[config.mk]
export PLATFORM = ihp-sg13g2
export DESIGN_NAME = uart_tx_hex_seq_flat
export DESIGN_NICKNAME = d
export VERILOG_FILES = /design/src/rtl/uart_tx_hex_seq_if.sv /design/src/rtl/uart_tx_hex_seq.sv /design/src/flat_wrapper.sv
export SDC_FILE = /design/constraint.sdc
export NUM_CORES = 1
export LEC_CHECK = 0
export ABC_AREA = 1
export BUFFER_PORTS_ARGS = -buffer_cell sg13g2_buf_4
export CAP_MARGIN = 0
export CORE_MARGIN = 25
export CORE_UTILIZATION = 44
export DETAILED_ROUTE_END_ITERATION = 8
export GPL_TIMING_DRIVEN = 0
export PLACE_DENSITY_LB_ADDON = 0.1
export SYNTH_ARGS = -nofsm -noshare
export SYNTH_HDL_FRONTEND = slang
export SYNTH_SLANG_ARGS = --single-unit
[constraint.sdc]
create_clock -name clk -period 4 [get_ports clk]
set_input_delay 0.2 -clock clk [delete_from_list [all_inputs] [get_ports clk]]
set_output_delay 0.2 -clock clk [all_outputs]
set_load 0.02 [all_outputs]
[src/rtl/uart_tx_hex_seq_if.sv]
// Byte-in / character-out handshake bundle for the hex transmit sequencer.
// The master side is the byte producer plus the uart_tx done return; the slave is the sequencer.
interface uart_tx_hex_seq_if;
   logic       in_valid;
   logic [7:0] in_data;
   logic       in_ready;
   logic       crlf_en;
   logic       err_clr;
   logic       tx_start;
   logic [7:0] tx_din;
   logic       tx_done;
   logic       busy;
   logic       err_timeout;

   modport master (
      output in_valid, in_data, crlf_en, err_clr, tx_done,
      input  in_ready, tx_start, tx_din, busy, err_timeout
   );

   modport slave (
      input  in_valid, in_data, crlf_en, err_clr, tx_done,
      output in_ready, tx_start, tx_din, busy, err_timeout
   );
endinterface

[src/rtl/uart_tx_hex_seq.sv]
// Byte-to-ASCII-hex transmit sequencer in front of uart_tx: two hex characters per byte,
// optional CR LF, one-entry input buffer and a per-character done watchdog.
module uart_tx_hex_seq #(
   parameter int unsigned       TO_BIT = 16,
   parameter logic [TO_BIT-1:0] TO_MAX = 16'hFFFF
) (
   input logic              clk,
   input logic              n_rst,
   uart_tx_hex_seq_if.slave bus
);

   localparam int unsigned BYTE_W = 8;
   localparam int unsigned IDX_W  = 2;

   typedef enum logic [1:0] {S_IDLE, S_LOAD, S_START, S_WAIT} state_e;

   state_e              state_q, state_d;
   logic                buf_full_q, buf_full_d;
   logic [BYTE_W-1:0]   buf_q, buf_d;
   logic [BYTE_W-1:0]   work_q, work_d;
   logic                crlf_q, crlf_d;
   logic [IDX_W-1:0]    idx_q, idx_d;
   logic [TO_BIT-1:0]   wd_q, wd_d;
   logic                tx_start_q, tx_start_d;
   logic [BYTE_W-1:0]   tx_din_q, tx_din_d;
   logic                busy_q, busy_d;
   logic                err_q, err_d;
   logic [IDX_W-1:0]    last_idx_c;
   logic [TO_BIT-1:0]   wd_inc_c;

   function automatic logic [BYTE_W-1:0] hex_char(input logic [3:0] n);
      return (n < 4'd10) ? (8'h30 + BYTE_W'(n)) : (8'h37 + BYTE_W'(n));
   endfunction

   function automatic logic [BYTE_W-1:0] frame_char(input logic [BYTE_W-1:0] b,
                                                    input logic [IDX_W-1:0]  i);
      logic [BYTE_W-1:0] c;
      case (i)
         2'd0:    c = hex_char(b[7:4]);
         2'd1:    c = hex_char(b[3:0]);
         2'd2:    c = 8'h0D;
         default: c = 8'h0A;
      endcase
      return c;
   endfunction

   assign last_idx_c = crlf_q ? 2'd3 : 2'd1;
   assign wd_inc_c   = wd_q + TO_BIT'(1);

   // Next-state and registered-output logic
   always_comb begin
      state_d    = state_q;
      buf_full_d = buf_full_q;
      buf_d      = buf_q;
      work_d     = work_q;
      crlf_d     = crlf_q;
      idx_d      = idx_q;
      wd_d       = wd_q;
      tx_start_d = 1'b0;
      tx_din_d   = tx_din_q;
      err_d      = bus.err_clr ? 1'b0 : err_q;

      if (bus.in_valid && !buf_full_q) begin
         buf_full_d = 1'b1;
         buf_d      = bus.in_data;
      end

      case (state_q)
         S_IDLE: begin
            if (buf_full_q) state_d = S_LOAD;
         end
         S_LOAD: begin
            work_d     = buf_q;
            crlf_d     = bus.crlf_en;
            idx_d      = '0;
            buf_full_d = 1'b0;
            tx_start_d = 1'b1;
            tx_din_d   = frame_char(buf_q, 2'd0);
            state_d    = S_START;
         end
         S_START: begin
            wd_d    = '0;
            state_d = S_WAIT;
         end
         S_WAIT: begin
            if (bus.tx_done) begin
               if (idx_q == last_idx_c) begin
                  state_d = S_IDLE;
               end else begin
                  idx_d      = idx_q + 2'd1;
                  tx_start_d = 1'b1;
                  tx_din_d   = frame_char(work_q, idx_d);
                  state_d    = S_START;
               end
            // wd_q counts finished WAIT cycles; the START cycle is the first of TO_MAX
            end else if (wd_inc_c == TO_MAX - TO_BIT'(1)) begin
               err_d   = 1'b1;
               state_d = S_IDLE;
            end else begin
               wd_d = wd_inc_c;
            end
         end
         default: state_d = S_IDLE;
      endcase

      busy_d = (state_d != S_IDLE);
   end

   always_ff @(posedge clk or negedge n_rst) begin
      if (!n_rst) begin
         state_q    <= S_IDLE;
         buf_full_q <= 1'b0;
         buf_q      <= '0;
         work_q     <= '0;
         crlf_q     <= 1'b0;
         idx_q      <= '0;
         wd_q       <= '0;
         tx_start_q <= 1'b0;
         tx_din_q   <= '0;
         busy_q     <= 1'b0;
         err_q      <= 1'b0;
      end else begin
         state_q    <= state_d;
         buf_full_q <= buf_full_d;
         buf_q      <= buf_d;
         work_q     <= work_d;
         crlf_q     <= crlf_d;
         idx_q      <= idx_d;
         wd_q       <= wd_d;
         tx_start_q <= tx_start_d;
         tx_din_q   <= tx_din_d;
         busy_q     <= busy_d;
         err_q      <= err_d;
      end
   end

   assign bus.in_ready    = ~buf_full_q;
   assign bus.tx_start    = tx_start_q;
   assign bus.tx_din      = tx_din_q;
   assign bus.busy        = busy_q;
   assign bus.err_timeout = err_q;

endmodule

[src/flat_wrapper.sv]
// flat-port wrapper written by rule: the top's interface ports become plain ports
module uart_tx_hex_seq_flat 
#(
   parameter int unsigned       TO_BIT = 16,
   parameter logic [TO_BIT-1:0] TO_MAX = 16'hFFFF
)
  (clk, n_rst, bus_in_valid, bus_in_data, bus_crlf_en, bus_err_clr, bus_tx_done, bus_in_ready, bus_tx_start, bus_tx_din, bus_busy, bus_err_timeout);
  uart_tx_hex_seq_if bus_i ();
  input logic clk;
  input logic n_rst;
  input wire logic [$bits(bus_i.in_valid)-1:0] bus_in_valid;
  input wire logic [$bits(bus_i.in_data)-1:0] bus_in_data;
  input wire logic [$bits(bus_i.crlf_en)-1:0] bus_crlf_en;
  input wire logic [$bits(bus_i.err_clr)-1:0] bus_err_clr;
  input wire logic [$bits(bus_i.tx_done)-1:0] bus_tx_done;
  output wire logic [$bits(bus_i.in_ready)-1:0] bus_in_ready;
  output wire logic [$bits(bus_i.tx_start)-1:0] bus_tx_start;
  output wire logic [$bits(bus_i.tx_din)-1:0] bus_tx_din;
  output wire logic [$bits(bus_i.busy)-1:0] bus_busy;
  output wire logic [$bits(bus_i.err_timeout)-1:0] bus_err_timeout;
  assign bus_i.in_valid = bus_in_valid;
  assign bus_i.in_data = bus_in_data;
  assign bus_i.crlf_en = bus_crlf_en;
  assign bus_i.err_clr = bus_err_clr;
  assign bus_i.tx_done = bus_tx_done;
  assign bus_in_ready = bus_i.in_ready;
  assign bus_tx_start = bus_i.tx_start;
  assign bus_tx_din = bus_i.tx_din;
  assign bus_busy = bus_i.busy;
  assign bus_err_timeout = bus_i.err_timeout;
  uart_tx_hex_seq #(.TO_BIT(TO_BIT), .TO_MAX(TO_MAX)) u_core (.clk(clk), .n_rst(n_rst), .bus(bus_i));
endmodule
Word level (Yosys, flattened, before mapping):

Cells that the tools add are included.

* register bits after elaboration: 49
* output and inout port bits: 12
* word-level logic and storage cells: 72
* bits of input ports: 14

* muxes and demuxes: 28
* equality and inequality tests: 11
* bitwise operators: 1
* reduce and logical (&&, ||, !) cells: 10
* order comparisons: 3
* add/sub/neg operators: 8

Operators by type and width (number)
* 6-bit by 4-bit adder with 7-bit output (first input constant): 6
* 8-bit 2-to-1 mux: 5
* 16-bit 2-to-1 mux: 2
* 16-bit case mux with 2 select lines: 1
* 8-bit case mux with 3 select lines: 1
* 16-bit by 1-bit adder with 16-bit output (second input constant): 1
* 16-bit equality test (second input constant): 1
* 8-bit case mux with 2 select lines: 1
* 2-bit 2-to-1 mux: 7
* 4-bit less-than comparator (second input constant): 3
* 1-bit 2-to-1 mux: 8
* 2-bit inequality test (second input constant): 4
* 2-bit case mux with 4 select lines: 1
* 2-bit nonzero test: 4
* 2-bit equality test (second input constant): 3
* 3-bit AND reduction: 2
* 2-bit by 1-bit equality test with 1-bit output (second input constant): 2
* 2-bit zero test: 2
* 2-bit case mux with 2 select lines: 1
* 2-bit by 1-bit adder with 2-bit output (second input constant): 1
* 2-bit equality test: 1
* 1-bit case mux with 2 select lines: 1
* 1-bit logical AND: 1
* 1-bit zero test: 1
* 1-bit NOT: 1

Depth between registers and ports, before layout:

Gate-level depths: netlist (run 1).

* word-level depth: 6
* depth in mapped cells: 15
* depth with buffers taken out: 14

Worst setup path before layout (run 1):

No wires, ideal clock.

* path type: register to register
* start point: register u_core.wd_q[2]
* end point: register u_core.wd_q[10]
* path slack: 2.419 ns
* clock period less this slack: 1.581 ns
* data required time: 3.882 ns
* cell stages (with the launch flop): 14
* arrival: 1.462 ns
* path through: dfrbpq_1 nand2_2 nor2_2 nand3_1 nor3_2 nand3_1 nor3_2 nand3_1 nand3_1 nand2_2 nand2_2 buf_8 nand2_1 nand2_1

* cells in the longest elaborated chain, start to end: 4
* elaborated cells between the ends (all ways): 7
* classes of those cells: 1 x add/sub; 2 x eq/ne; 3 x mux; 1 x reduce/logical

Ends and longest elaborated chain
* start, declared: RTL line uart_tx_hex_seq.sv:23 `logic [TO_BIT-1:0] wd_q, wd_d;`
* start signal, assigned: RTL line uart_tx_hex_seq.sv:129 `wd_q <= wd_d;`
* 16-bit by 1-bit adder with 16-bit output *: RTL line uart_tx_hex_seq.sv:48 `assign wd_inc_c = wd_q + TO_BIT'(1);`
* 16-bit equality test / 16-bit 2-to-1 mux (equally long branches): RTL line uart_tx_hex_seq.sv:96 `end else if (wd_inc_c == TO_MAX - TO_BIT'(1)) begin`
* 2-bit inequality test (no source line) / 16-bit 2-to-1 mux (equally long branches)
* 3-bit AND reduction (no source line) / 16-bit case mux with 2 select lines (equally long branches)

Mark *: on every way between the ends. The rest lies on a longest branch, timed or not. The select of a mux whose other input is x is not followed.
A chain may end at the register's enable or synchronous reset.

Worst setup path in the final report (run 1):

* start point: register u_core.wd_q[0]
* end point: register u_core.wd_q[10]

Same word-level chain as after synthesis.

==> results.toml, run 1 <==
[power_and_ir_drop]
power_frac_comb_pct = 33.1
switching_power_mw = 0.501
p_leak_nw = 320
power_frac_seq_pct = 55.7
power_density_nw_per_um2 = 318
max-vdd-ir-drop_mv = 3.61
fin_total_pwr_mw = 1.65
switching_share_pct = 30.3
internal-power_mw = 1.15
pwr-share-clk_pct = 11.2

[placement]
io_buffers = 24
place.gp.congestion = 0.481
dp_hpwl_mm = 6.77
placed_area_um2 = 5070
dp_cells = 353

[logic_synthesis]
ys_seq_area_share_pct = 50.2
avgSynthCellArea_um2 = 14.7
synth_common_cells = "nand2_1, dfrbpq_1, inv_1, nand3_1, o21ai_1"
synth.cell_area_um2 = 4590
post_synth_main_area_contributors = "dfrbpq_1, nand2_1, nand3_1"
dominantRegCellSynth = "dfrbpq_1"
yosysTopAreaCellShare_pct = 50.2
yosysTopAreaCell = "dfrbpq_1"
yosysWarnings = 1
synth-seq-cells = 47
synth.most_common_cell = "nand2_1"
syn_nets = 325
synth_cell_type_count = 26
syn_inst = 311

[detailed_routing]
drt_iter0_markers = 138
wl_per_cell_um = 23.9
drcViolationCount = 0
dr.pass1.iters = 4
via_per_inst = 6.11
routed-wl-metal3_mm = 4.34
route.metal4.wl_um = 153
wl_metal2_mm = 4.17
drtAntennaViolNets = 0
via_count = 2217
wirelength_mm = 8.67

[critical_path]
crit_buf_inv = 2
worstSetupEndpointType = "flip-flop"
timing.reg2reg.setup_slack_ns = 1.75
path_cells = "nand2_2 -> nor2_2 -> nand3_1 -> nor3_2 -> nand3_1 -> nor3_2 -> nand3_1 -> nand3_1 -> nand2_2 -> nand2_2 -> buf_8 -> buf_1 -> nand2_1 -> nand2_1"
worst-path-max-fanout = 8
crit_path_max_incr_delay_ns = 0.23
crit_family = "simple AND/OR/NAND/NOR gates"
cp.arrival_ns = 2.37
crit_start = "u_core.wd_q[0]"
crit_top_cell = "nand3_1"
start_kind = "flip-flop"
worstSetupPathType = "reg2reg"
worstReg2RegEnd = "u_core.wd_q[10]"
critical_path_depth = 14
crit_path_top_delay_cell = "dfrbpq_1"
endpoint = "u_core.wd_q[10]"
r2r_cells = 14
crit_required_ns = 4.12
r2r-start = "u_core.wd_q[0]"

[sta]
finalClockSkew_ns = 0.00411
hold_viol_final = 0
relSlewSlack_pct = 89.6
max_freq_ghz = 0.445
holdWs_ns = 0.140
slew_violations = 0
period_needed_ns = 2.25
min_period_over_period_pct = 56.2
fin_tns_setup_ns = 0
drv_fanout = 0
worst_pin_slew_ns = 0.261
rsz0062_at_grt = "no"
setup_viol = 0

[cells_and_area]
nets = 378
fill_cells = 572
stdcell_count = 363
fin_area_um2 = 5200
drive_gt1_share_pct = 14.0
diodes = 0
area_delta_synth_final_pct = 13.4

[floorplanning]
tapCellCount = 0
fp-row-count = 26
initial_core_util_pct = 46.1
die_w_um = 152
ios = 26
core_um2 = 9950
die_y_um = 152
die_area_um2 = 23100

[global_route]
grtUsageTotal_pct = 5.26
overflow = 0
grt_antenna_before_repair = 0
grt_pass1_vias = 2336
grt_pass1_wl_mm = 14.0
grt_max_degree = 9

[clock_tree]
numCtsBuffers = 9
clk_latency_ns = 0.23
root_buffer = "buf_4"
cts_hold_buf = 0
cts_resized = 0
cts_max_level = 3
cts_sinks = 47
cts_tree = "done"
ctsLongestPathBuffers = 2
clk_pin_slew_ns = 0.05
postCtsSetupBuffers = 0

[hold_path]
hold_path_class = "in2reg"

[flow_run]
max_cap_viol_count = 0

[run_status]
status = "completed"
[power by group through the flow]
stage,clock network [mW],logic [mW],registers (mW)
5_1_grt,0.207,0.609,0.936
6_report,0.185,0.547,0.919
4_1_cts,0.192,0.551,0.920
3_5_place_dp,0,0.550,0.928
3_3_place_gp,0,0.519,0.924
2_1_floorplan,0,0.333,0.931
[registers in the layout, summed over array words and instances, names as in the netlist]
| name | count |
|---|---|
| u_core.wd_q | 16 |
| u_core.buf_full_q | 1 |
| u_core.bus.tx_start | 1 |
| u_core.idx_q | 2 |
| u_core.buf_q | 8 |
| u_core.bus.err_timeout | 1 |
| u_core.state_q | 2 |
| u_core.crlf_q | 1 |
| u_core.bus.busy | 1 |
| u_core.work_q | 8 |
| u_core.bus.tx_din | 6 |
[placed cells by master (no fill, tap or decap)]
cell type,instances
nand2_1,54
dfrbpq_1,47
inv_1,36
nand3_1,35
buf_4,33
buf_1,28
o21ai_1,26
nor2_1,23
a21oi_1,16
nand2_2,12
nand4_1,10
nor3_1,9
mux2_1,7
nand2b_1,6
nor2b_1,4
nor3_2,3
xnor2_1,2
nand3b_1,2
and2_1,2
nor2_2,1
a21o_1,1
buf_8,1
xor2_1,1
buf_2,1
a22oi_1,1
a221oi_1,1
tielo,1
[through the flow]
step | worst slack [ns] | utilization (%)
6_report | 1.75 | 52.3
5_1_grt | 1.52 | 52.3
4_1_cts | 1.76 | 52.3
3_5_place_dp | 1.79 | 50.9
3_3_place_gp | 2.01 | 49.6
2_1_floorplan | 2.42 | -
[metal layers]
metal / vias up / share of wire (%) / track usage, %
Metal1: 1169 / - / -
Metal2: 1010 / 48 / 11.9
Metal3: 38 / 50 / 9.32
Metal4: 0 / 1.8 / 0.116
Metal5: - / 0 / 0
[worst min-delay path, stage by stage]
cell	delay (ns)
buf_4	0.06
nor2_1	0.05
a21oi_1	0.03
[worst min path at each step]
stage	startpoint	to	cells after the start
5_1_grt	bus_in_data[4]	u_core.buf_q[4]	3
2_1_floorplan	u_core.buf_q[4]	u_core.work_q[4]	2
3_5_place_dp	u_core.buf_q[4]	u_core.work_q[4]	2
4_1_cts	bus_in_data[4]	u_core.buf_q[4]	3
6_report	bus_in_data[4]	u_core.buf_q[4]	3
3_3_place_gp	u_core.buf_q[4]	u_core.work_q[4]	2
[area by class of cell]
cell class                 count  area (µm²)  area share, %
clock inverter                 1        5.44          0.105
inverter                      35         191           3.66
multi-input combinational    216        1980           38.1
clock buffer                   9         131           2.51
timing repair buffer          42         479           9.21
tie                            1        7.26          0.140
buffer                        12         105           2.02
sequential                    47        2300           44.3
[cell families (layout without fill, tap and decap cells)]
group / after synthesis / count (layout) / synth area share (%)
other: 1 / 1 / 0.158
XOR/XNOR: 3 / 3 / 0.949
AO/OA/AOI/OAI: 45 / 45 / 9.14
multiplexers: 7 / 7 / 2.77
flip-flops: 47 / 47 / 50.2
AND/OR/NAND/NOR: 161 / 161 / 30.3
buffers and inverters: 47 / 99 / 6.45
Power figures use the tool's default switching activity.
==> inputs of run 2 (changes only) <==
clock period = 2.3 ns   (was 4 ns; I/O delays follow)
==> results.toml, run 2 (synthesis gave the netlist of run 1 again) <==
[run_status]
status = "completed"

[clock_tree]
ctsLongestPathBuffers = 2
cts_sinks = 47
clk_latency_ns = 0.23
root_buffer = "buf_4"
cts_tree = "done"
cts_max_level = 3
clk_pin_slew_ns = 0.05
cts_hold_buf = 0
numCtsBuffers = 9

[power_and_ir_drop]
p_leak_nw = 319
power_density_nw_per_um2 = 549
max-vdd-ir-drop_mv = 6.23

[sta]
drv_fanout = 0
relSlewSlack_pct = 89.5
finalClockSkew_ns = 0.00464
min_period_over_period_pct = 90.1
holdWs_ns = 0.0555
setup_ws_ns = 0.228
hold_viol_final = 0
setup_viol = 0
slew_violations = 0
fin_tns_setup_ns = 0
worst_pin_slew_ns = 0.264
rsz0062_at_grt = "no"
max_freq_ghz = 0.483
period_needed_ns = 2.07

[detailed_routing]
drt_iter0_markers = 130
via_per_inst = 6.01
drcViolationCount = 0
via_count = 2204
dr.pass1.iters = 4
wirelength_mm = 8.69
drtAntennaViolNets = 0
wl_per_cell_um = 23.7

[placement]
dp_hpwl_mm = 6.77
io_buffers = 24
placed_area_um2 = 5070
post-place-ws_ns = 0.0856
place.gp.congestion = 0.481

[floorplanning]
die_area_um2 = 23100
initial_core_util_pct = 46.1
tapCellCount = 0
ios = 26
core_um2 = 9950
die_w_um = 152
fp-row-count = 26
die_y_um = 152

[critical_path]
worstSetupPathType = "reg2reg"
worstSetupEndpointType = "flip-flop"
crit_path_max_incr_delay_ns = 0.23
cp.arrival_ns = 2.19
worst-path-max-fanout = 8
crit_top_cell = "nand3_1"
crit_path_top_delay_cell = "dfrbpq_1"
path_cells = "nand2_2 -> nor2_2 -> nand3_1 -> nor3_2 -> nand3_1 -> nor3_2 -> nand3_1 -> nand3_1 -> nand2_2 -> nand2_2 -> buf_8 -> buf_2 -> nand2_1 -> nand2_1"
start_kind = "flip-flop"
crit_required_ns = 2.42

[cells_and_area]
fill_cells = 569
regMostFlops = "u_core.wd_q"
mostFrequentLayoutCells = "nand2_1, dfrbpq_1, inv_1"
largest_reg_flops = 16
drive_gt1_share_pct = 14.4
fin_area_um2 = 5240
reg.largest.list = "u_core.wd_q x16, u_core.buf_q x8, u_core.work_q x8"
nets = 382
area_delta_synth_final_pct = 14.2
diodes = 0
final_common_cell = "nand2_1"

[global_route]
grtUsageTotal_pct = 5.26
grt_pass1_vias = 2336
grt_max_degree = 9
overflow = 0
grt_pass1_wl_mm = 14.0
grt_antenna_before_repair = 0

[flow_run]
max_cap_viol_count = 0

[hold_path]
hold_path_class = "in2reg"
run 2: cell count changes in the layout (fill, tap and decap cells not counted), sizes merged:
cell	change
buf	+4
run 2: final timing paths:
kind,slack [ns],to,cells past startpoint,start
worst max-delay path,0.23,u_core.wd_q[10],14,u_core.wd_q[0]
worst min-delay path,0.06,u_core.buf_q[4],3,bus_in_data[4]
worst max register to register,0.23,u_core.wd_q[10],14,u_core.wd_q[0]
worst min register to register,0.29,u_core.work_q[3],2,u_core.buf_q[3]
max in group asynchronous,1.67,u_core.wd_q[13],3,n_rst
min in group asynchronous,0.30,u_core.wd_q[6],2,n_rst
run 2: critical path: cells and delay by family (launching register included):
kind          cells  cell delay (ns)
flops             1             0.23
buf+inv           2             0.27
simple gates     12             1.45
run 2: timing repair:
item / 4_1_cts / 5_1_grt
endpoints found under the hold margin: 0 / 0
setup endpoints to repair: 0 / 8
setup buffers: 0 / 4
resized for setup: 0 / 1
run 2: stage by stage:
| step | util, % | power [mW] | instances |
|---|---|---|---|
| 5_1_grt | 52.6 | 3.05 | 367 |
| 6_report | 52.6 | 2.88 | 367 |
| 3_5_place_dp | 50.9 | 2.57 | 353 |
| 3_3_place_gp | 49.6 | 2.51 | 335 |
| 2_1_floorplan | - | 2.20 | 311 |
| 4_1_cts | 52.3 | 2.89 | 363 |
run 2: per-layer routing:
metal	up-vias	track usage [%]	wire (µm)
Metal1	1175	-	-
Metal2	1005	11.9	4230
Metal3	24	9.32	4350
Metal4	0	0.116	109
Metal5	-	0	0
run 2: report_power, final:
part | internal, mW | switching, mW | total (mW)
clock | 0.145 | 0.176 | 0.321
combinational | 0.381 | 0.576 | 0.956
sequential | 1.48 | 0.119 | 1.60
run 2: layout make-up:
cell class | count | area [µm²] | area share, %
timing repair buffer | 46 | 517 | 9.87
clock buffer | 9 | 131 | 2.49
sequential | 47 | 2300 | 43.9
inverter | 35 | 191 | 3.64
buffer | 12 | 105 | 2.01
clock inverter | 1 | 5.44 | 0.104
multi-input combinational | 216 | 1980 | 37.8
tie | 1 | 7.26 | 0.139
==> inputs of run 3 (changes only) <==
MAX_ROUTING_LAYER = Metal4   (was default)
clock period = 1.8 ns   (was 2.3 ns; I/O delays follow)
==> results.toml, run 3 (synthesis gave the netlist of run 1 again) <==
[hold_path]
hold_path_class = "in2reg"
hold_path_end = "u_core.buf_q[4]"
hold_start = "bus_in_data[4]"
hold_depth = 3

[cells_and_area]
drive_gt1_share_pct = 19.2
nets = 411
reg.largest.list = "u_core.wd_q x16, u_core.buf_q x8, u_core.work_q x8"
area_delta_synth_final_pct = 23.5
regMostFlops = "u_core.wd_q"
stdcell_count = 396
diodes = 0
final_common_cell = "buf_1"
mostFrequentLayoutCells = "buf_1, nand2_1, dfrbpq_1"
largest_reg_flops = 16

[detailed_routing]
routed-wl-metal3_mm = 4.50
drtAntennaViolNets = 0
dr.pass1.iters = 4
wl_metal2_mm = 4.70
highest_layer = "Metal4"
route.metal4.wl_um = 222
drcViolationCount = 0
wirelength_mm = 9.42
drt_iter0_markers = 145
wl_per_cell_um = 23.8
via_count = 2346
via_per_inst = 5.92

[critical_path]
worstSetupPathType = "reg2reg"
r2r_cells = 14
crit_top_cell = "nand3_1"
start_kind = "flip-flop"
worstReg2RegEnd = "u_core.wd_q[13]"
worst-path-max-fanout = 8
crit_buf_inv = 3
crit_path_top_delay_cell = "dfrbpq_2"
path_cells = "nand2_2 -> nor2_2 -> nand3_1 -> nor3_2 -> nand3_1 -> nor3_2 -> nand3_1 -> nand3_1 -> nand2_2 -> buf_8 -> buf_16 -> buf_16 -> nand3_1 -> nand2_1"
crit_required_ns = 1.92
timing.reg2reg.setup_slack_ns = 0.0007
r2r-start = "u_core.wd_q[0]"
crit_path_max_incr_delay_ns = 0.21
cp.arrival_ns = 1.92
crit_family = "simple AND/OR/NAND/NOR gates"
worstSetupEndpointType = "flip-flop"
critical_path_depth = 14

[power_and_ir_drop]
power_density_nw_per_um2 = 681
max-vdd-ir-drop_mv = 6.99
p_leak_nw = 297

[floorplanning]
die_w_um = 152
die_y_um = 152
die_area_um2 = 23100
initial_core_util_pct = 46.1
tapCellCount = 0
fp-row-count = 26
core_um2 = 9950
ios = 26

[sta]
period_needed_ns = 1.80
hold_viol_final = 0
rsz0062_at_grt = "yes"
setup_ws_ns = 0.000701
setup_viol = 0
worst_pin_slew_ns = 0.269
holdWs_ns = 0.0292
finalClockSkew_ns = 0.00639
min_period_over_period_pct = 100
drv_fanout = 0
max_freq_ghz = 0.556
relSlewSlack_pct = 89.3
slew_violations = 0

[clock_tree]
numCtsBuffers = 9
ctsLongestPathBuffers = 2
clk_latency_ns = 0.24
cts_tree = "done"
cts_max_level = 3
cts_hold_buf = 0
clk_pin_slew_ns = 0.05
cts_sinks = 47
root_buffer = "buf_4"

[global_route]
overflow = 0
grt_antenna_before_repair = 0
grt_max_degree = 9
grt_pass1_vias = 2425
grt_pass1_wl_mm = 14.5
grtUsageTotal_pct = 7.56

[placement]
place.gp.congestion = 0.590
dp_cells = 353
io_buffers = 24
dp_hpwl_mm = 6.77
post-place-ws_ns = -0.414

[run_status]
status = "completed"

[flow_run]
max_cap_viol_count = 0
## run 3: cell count changes in the layout (fill, tap and decap cells not counted), moves of 2 or more
cell | previous run | this run
buf_1 | 30 | 52
buf_16 | 0 | 3
buf_8 | 1 | 3
dfrbpq_1 | 47 | 43
dfrbpq_2 | 0 | 4
nand2_1 | 54 | 46
nand2_2 | 12 | 20
## run 3: per-stage QoR
step	TNS [ns]	utilization, %	cell area [µm²]	total power [mW]
after floorplan	0	-	4590	2.81
after global routing	-2.27	56.9	5660	4.08
after detailed placement	-4.77	50.9	5070	3.28
after global placement	-2.54	49.6	4940	3.21
final	0	56.9	5660	3.86
after CTS	0	53.4	5320	3.71
## run 3: where the power goes
group	switching, mW	internal, mW
logic	0.788	0.611
registers	0.148	1.90
clock network	0.228	0.186
## run 3: how the worst max path moves through the flow
| stage | startpoint | to |
|---|---|---|
| after floorplan | u_core.wd_q[2] | u_core.wd_q[10] |
| after global placement | u_core.wd_q[0] | u_core.wd_q[0] |
| after detailed placement | u_core.wd_q[0] | u_core.wd_q[10] |
| after CTS | u_core.wd_q[3] | u_core.wd_q[6] |
| after global routing | u_core.wd_q[0] | u_core.wd_q[7] |
| final | u_core.wd_q[0] | u_core.wd_q[13] |
## run 3: tightest hold or removal path, cell delays in order
cell and delay [ns]:
buf_4 0.06, nor2_1 0.05, a21oi_1 0.03
## run 3: timing repair
| item | in CTS | in global routing |
|---|---|---|
| pin swaps | 5 | 17 |
| setup buffers | 14 | 20 |
| setup endpoints to repair | 18 | 19 |
| endpoints found under the hold margin | 0 | 0 |
| gates resized for setup | 6 | 31 |
## run 3: final cells by class
class | instances | area [µm²]
plain buffers | 12 | 142
clock buffers | 9 | 131
clock inverters | 1 | 5.44
fillers | 560 | 4290
inverters | 35 | 191
multi-input cells | 216 | 2030
flip-flops and latches | 47 | 2310
tie cells | 1 | 7.26
repair buffers | 75 | 847
## run 3: layer usage
layer | up-vias | global-route usage [%]
Metal1 | 1234 | -
Metal2 | 1068 | 12.4
Metal3 | 44 | 9.52
Metal4 | 0 | 0.212
Metal5 | - | -
